--- src/rtl/ats21_cmd_feeder.sv ---
// Two 32-bit command FIFOs (channel A and B), drained in lock-step as paired
// upper/lower half-word beats toward the downstream alarm/timer block.

module ats21_cmd_fifo #(
    parameter int DEPTH = 4
) (
    input  logic        clk,
    input  logic        reset,
    input  logic        push,
    input  logic [31:0] din,
    input  logic        pop,
    output logic [31:0] head,
    output logic        not_full,
    output logic        not_empty
);
    localparam int PW = (DEPTH > 1) ? $clog2(DEPTH) : 1;
    localparam int CW = $clog2(DEPTH + 1);

    logic [31:0]   mem [DEPTH];
    logic [PW-1:0] wr_ptr;
    logic [PW-1:0] rd_ptr;
    logic [CW-1:0] count;

    assign not_full  = (count < CW'(DEPTH));
    assign not_empty = (count != '0);
    assign head      = not_empty ? mem[rd_ptr] : 32'h0;

    always_ff @(posedge clk) begin
        if (push) begin
            mem[wr_ptr] <= din;
        end
    end

    // DEPTH is a power of two, so the pointers wrap naturally at their width.
    always_ff @(posedge clk or negedge reset) begin
        if (!reset) begin
            wr_ptr <= '0;
            rd_ptr <= '0;
            count  <= '0;
        end else begin
            if (push) begin
                wr_ptr <= wr_ptr + PW'(1);
            end
            if (pop) begin
                rd_ptr <= rd_ptr + PW'(1);
            end
            case ({push, pop})
                2'b10:   count <= count + CW'(1);
                2'b01:   count <= count - CW'(1);
                default: count <= count;
            endcase
        end
    end
endmodule

module ats21_cmd_feeder #(
    parameter int DEPTH = 4
) (
    input  logic        clk,
    input  logic        reset,
    input  logic        cmdA_valid,
    input  logic [31:0] cmdA,
    output logic        cmdA_ready,
    input  logic        cmdB_valid,
    input  logic [31:0] cmdB,
    output logic        cmdB_ready,
    input  logic        ready,
    output logic        req,
    output logic [15:0] ctrlA,
    output logic [15:0] ctrlB,
    output logic        busy,
    output logic [15:0] cmds_sent
);
    typedef enum logic [1:0] {
        IDLE,
        UPPER,
        LOWER
    } state_t;

    state_t      state;
    logic [31:0] holdA;
    logic [31:0] holdB;
    logic [31:0] headA;
    logic [31:0] headB;
    logic        a_not_empty;
    logic        b_not_empty;
    logic        start;
    logic        pushA;
    logic        pushB;
    logic        popA;
    logic        popB;

    assign pushA = cmdA_valid && cmdA_ready;
    assign pushB = cmdB_valid && cmdB_ready;
    assign start = (state == IDLE) && (a_not_empty || b_not_empty);
    assign popA  = start && a_not_empty;
    assign popB  = start && b_not_empty;

    ats21_cmd_fifo #(.DEPTH(DEPTH)) u_fifo_a (
        .clk       (clk),
        .reset     (reset),
        .push      (pushA),
        .din       (cmdA),
        .pop       (popA),
        .head      (headA),
        .not_full  (cmdA_ready),
        .not_empty (a_not_empty)
    );

    ats21_cmd_fifo #(.DEPTH(DEPTH)) u_fifo_b (
        .clk       (clk),
        .reset     (reset),
        .push      (pushB),
        .din       (cmdB),
        .pop       (popB),
        .head      (headB),
        .not_full  (cmdB_ready),
        .not_empty (b_not_empty)
    );

    // An empty channel reads back 32'h0 from its FIFO, so it rides along as a NOP.
    always_ff @(posedge clk or negedge reset) begin
        if (!reset) begin
            state     <= IDLE;
            holdA     <= 32'h0;
            holdB     <= 32'h0;
            req       <= 1'b0;
            busy      <= 1'b0;
            ctrlA     <= 16'h0;
            ctrlB     <= 16'h0;
            cmds_sent <= 16'h0;
        end else begin
            case (state)
                IDLE: begin
                    if (start) begin
                        holdA <= headA;
                        holdB <= headB;
                        ctrlA <= headA[31:16];
                        ctrlB <= headB[31:16];
                        req   <= 1'b1;
                        busy  <= 1'b1;
                        state <= UPPER;
                    end
                end
                UPPER: begin
                    if (ready) begin
                        ctrlA <= holdA[15:0];
                        ctrlB <= holdB[15:0];
                        state <= LOWER;
                    end
                end
                LOWER: begin
                    if (ready) begin
                        ctrlA     <= 16'h0;
                        ctrlB     <= 16'h0;
                        req       <= 1'b0;
                        busy      <= 1'b0;
                        cmds_sent <= cmds_sent + 16'd1;
                        state     <= IDLE;
                    end
                end
                default: begin
                    ctrlA <= 16'h0;
                    ctrlB <= 16'h0;
                    req   <= 1'b0;
                    busy  <= 1'b0;
                    state <= IDLE;
                end
            endcase
        end
    end
endmodule

--- config.mk ---
export PLATFORM = asap7
export DESIGN_NAME = ats21_cmd_feeder
export DESIGN_NICKNAME = d
export VERILOG_FILES = /design/src/rtl/ats21_cmd_feeder.sv
export SDC_FILE = /design/constraint.sdc
export NUM_CORES = 1
export LEC_CHECK = 0
export BUFFER_PORTS_ARGS = -buffer_cell BUFx2_ASAP7_75t_R
export CAP_MARGIN = 10
export CORE_MARGIN = 1.2
export CORE_UTILIZATION = 56
export CORNER = TC
export CTS_BUF_LIST = BUFx2_ASAP7_75t_R
export DETAILED_ROUTE_END_ITERATION = 16
export GPL_TIMING_DRIVEN = 1
export MAX_ROUTING_LAYER = M5
export PLACE_DENSITY = 0.87
export SLEW_MARGIN = 5
export SYNTH_ARGS = -nofsm -noshare
export SYNTH_HDL_FRONTEND = slang
export SYNTH_SLANG_ARGS = --single-unit
--- constraint.sdc ---
# times in ps, capacitances in fF
create_clock -name clk -period 270 [get_ports clk]
set_clock_uncertainty 20 [all_clocks]
set_input_delay 54 -clock clk [delete_from_list [all_inputs] [get_ports clk]]
set_output_delay 54 -clock clk [all_outputs]
set_load 2 [all_outputs]
==> results_dict.tcl <==
set metrics [dict create \
    outcome "finished with violations" \
    violations "negative setup slack" \
    setup_ws_ps -43.7 \
    fillers 1232 \
    root_buffer "BUFx2" \
    drc 0 \
    fin_area_um2 335 \
    critPathKind "reg2reg" \
    start_util_pct 56.9 \
    pwr-share-clk_pct 9.9 \
    vias_per_cell 7.74 \
    area_growth_pct 38.5 \
    drtPass1Iterations 6 \
    drive_gt1_share_pct 56.0 \
    wl_m3_um 4050 \
    dp.final_hpwl_um 3320 \
    wire_per_inst_um 2.94 \
    rows 76 \
    gp_congestion 0.608 \
    wl_um 7800 \
    regToRegStartpoint "u_fifo_b.count[2]" \
    p_int_w 0.00592 \
    fmax_mhz 3190 \
    arrival_ps 397 \
    synthTopCellsByCount "256 x DFFHQNx1, 234 x NAND2x1, 194 x NOR2x1" \
    die_area_um2 537 \
    cellLeakagePower_nw 321 \
    overflow 0 \
    die_w_um 23.2 \
    grt_max_degree 58 \
    core-area_um2 424 \
    synth_top_area_cell "DFFHQNx1" \
    final_core_util_pct 78.9 \
    fin_nets 2531 \
    synthMostInstantiatedCell "DFFHQNx1" \
    cp.required_ps 353 \
    synthArstFlopShare_pct 27.5 \
    ys.warnings.count 1 \
    r2r_end "u_fifo_b.mem[2][31]" \
    slowest_delay_ps 67 \
    h-tree-depth 2 \
    critPathCaptureType "register" \
    synth-seq-cells 353 \
    start_kind "register" \
    crit_path_max_fanout 8 \
    ys.flop_type "DFFHQNx1" \
    p_switching_w 0.00364 \
    drv_cap 0 \
    power.share.sequential_pct 37.6 \
    worst_pin_slew_ps 96.1 \
    grt_pass1_vias 17500 \
    cts_sinks 353 \
    grt_usage_pct 17.8 \
    p_sw_share_pct 38.1 \
    postSynthAreaPerCell_um2 0.140 \
    clk_pin_slew_ps 30 \
    setup_viol 388 \
    reg2reg_depth 8 \
    peakVddDrop_mv 11.4 \
    setup_tns_ps -9962 \
    cts_tree "built" \
    maxUsedRoutingLayer "M5" \
    critical_path.most_common_cell "BUFx6f" \
    max_slew_margin_pct 70.0 \
    synth_top_cell_area_share_pct 30.9 \
    cts_buffers 60 \
    netlist_area_um2 242 \
    syn-instance-count 1731 \
    wl_m2_um 2180 \
    drtIter0Drc 496 \
    wl_m4_um 1230 \
    maxSlewViolCount 0 \
    path_cells "BUFx3, BUFx6f, BUFx6f, AND4x2, BUFx6f, BUFx12f, NOR2x2, AO21x1" \
    die_h_um 23.2 \
    synth_cell_type_count 29 \
    grt_pass1_wl_um 9460 \
    r2r_setup_slack_ps -44 \
    timing.final.hold_violations 0 \
    numPortBuffers 120 \
    crit_slowest_cell "DFFASRHQNx1" \
    clock_latency_ps 120 \
    p_per_area_nw_per_um2 28600 \
    hp-class "in2async" \
    ioPinCount 121 \
    ant_nets 0 \
    synth_area_leaders "DFFHQNx1 31%, DFFASRHQNx1 15%, NAND2x1 8.5%" \
    antenna_cells 0 \
    min_period_ps 314 \
    place_area_um2 262 \
    vias 20600 \
    pwr-share-comb_pct 52.5 \
    fin_crit_sh_pct 116 \
    cts_buffer_depth 3 \
    grt_setup_unrepaired "yes" \
    yosysSeqAreaShare_pct 46.1 \
]
-- placed cells by master, fill, tap and decap left out, types with 4 or more instances in the layout --
cell type      n
OR3x2          4
AO21x1       164
XOR2x2         5
OR3x1         13
OA211x2      128
XNOR2x2       20
BUFx12f       62
INVx1        148
DFFASRHQNx1   97
TIEHIx1       97
AO31x2        32
OA21x2       131
BUFx2        437
OA31x2        32
AND4x2         5
INVx2         55
DFFHQNx1     256
NAND2x1      154
NOR2x1        87
BUFx6f       130
AND2x2         4
NOR2x2       107
BUFx3        145
BUFx4f        10
NAND2x2       80
OAI21x1       71
OR4x1          6
-- critical path: cells and delay by family (launching register included) --
kind                   cells  cell delay [ps]
AO/OA/AOI/OAI              1               26
flip-flops                 1               67
buffers and inverters      5              114
AND/OR/NAND/NOR            2               63
-- area by class of cell --
cell class	count	area [µm²]	share of cell area, %
Multi-Input combinational cell	1059	123	36.8
Sequential cell	353	111	33.3
Timing Repair Buffer	702	75.3	22.5
Inverter	189	8.92	2.67
Clock buffer	87	6.34	1.89
Tap cell	152	4.43	1.32
Tie cell	97	4.24	1.27
Clock inverter	18	1.06	0.318
-- power by group through the flow --
| stage | Combinational [W] | Sequential [W] | Clock (W) |
|---|---|---|---|
| 2_1_floorplan | 0.00319 | 0.00339 | 0 |
| 3_3_place_gp | 0.00374 | 0.00342 | 0 |
| 3_5_place_dp | 0.00380 | 0.00344 | 0 |
| 4_1_cts | 0.00435 | 0.00340 | 0.000904 |
| 5_1_grt | 0.00513 | 0.00361 | 0.000981 |
| 6_report | 0.00502 | 0.00359 | 0.000945 |
-- layer usage --
layer / vias to the layer above / track usage, %
M7: - / -
M6: 0 / -
M5: 0 / 2.59
M4: 361 / 3.65
M3: 2254 / 29.7
M2: 10900 / 30.2
M1: 7085 / -
-- how the worst max path moves through the flow --
| stage | startpoint | endpoint | slack, ps |
|---|---|---|---|
| after floorplan | u_fifo_a.count[2] | ctrlA[0] | -17 |
| after global placement | state[0] | cmds_sent[13] | -15 |
| after detailed placement | state[0] | cmds_sent[13] | -18 |
| after CTS | cmds_sent[4] | cmds_sent[4] | -39 |
| after global routing | cmds_sent[2] | cmds_sent[2] | -57 |
| final | u_fifo_b.count[2] | u_fifo_b.mem[2][31] | -44 |
-- registers in the layout (all words and copies together) (netlist names), 2 cells and up --
| name | flops |
|---|---|
| u_fifo_b.mem | 128 |
| holdA | 16 |
| u_fifo_a.mem | 128 |
| ctrlB | 16 |
| u_fifo_a.rd_ptr | 2 |
| state | 2 |
| u_fifo_b.wr_ptr | 2 |
| u_fifo_a.count | 3 |
| u_fifo_a.wr_ptr | 2 |
| cmds_sent | 16 |
| ctrlA | 16 |
| u_fifo_b.rd_ptr | 2 |
| holdB | 16 |
| u_fifo_b.count | 3 |
-- metrics by stage --
step	hold WS (ps)	worst slack, ps	power, W	instances
finish	8.58	-43.7	0.00956	2657
floorplan	12.8	-16.6	0.00658	1827
global placement	38.0	-15.3	0.00716	2074
global route	0.623	-57.0	0.00972	2657
detailed placement	38.7	-18.2	0.00724	2074
CTS	3.92	-39.3	0.00865	2567
-- kinds of logic after synthesis --
family / Yosys count / synth area share [%]
AO/OA/AOI/OAI: 559 / 27.1
XOR/XNOR: 26 / 1.73
buffers and inverters: 319 / 7.61
flip-flops: 353 / 46.1
other: 1 / 0.0181
AND/OR/NAND/NOR: 473 / 17.4
-- what timing repair did --
action                     CTS  global route
resized for setup          295           314
gates cloned                30            37
hold buffers               271             9
hold endpoints to repair   367            14
setup buffers               88            53
setup endpoints to repair  273           374
pin swaps                   47            33
Power figures use the tool's default switching activity.
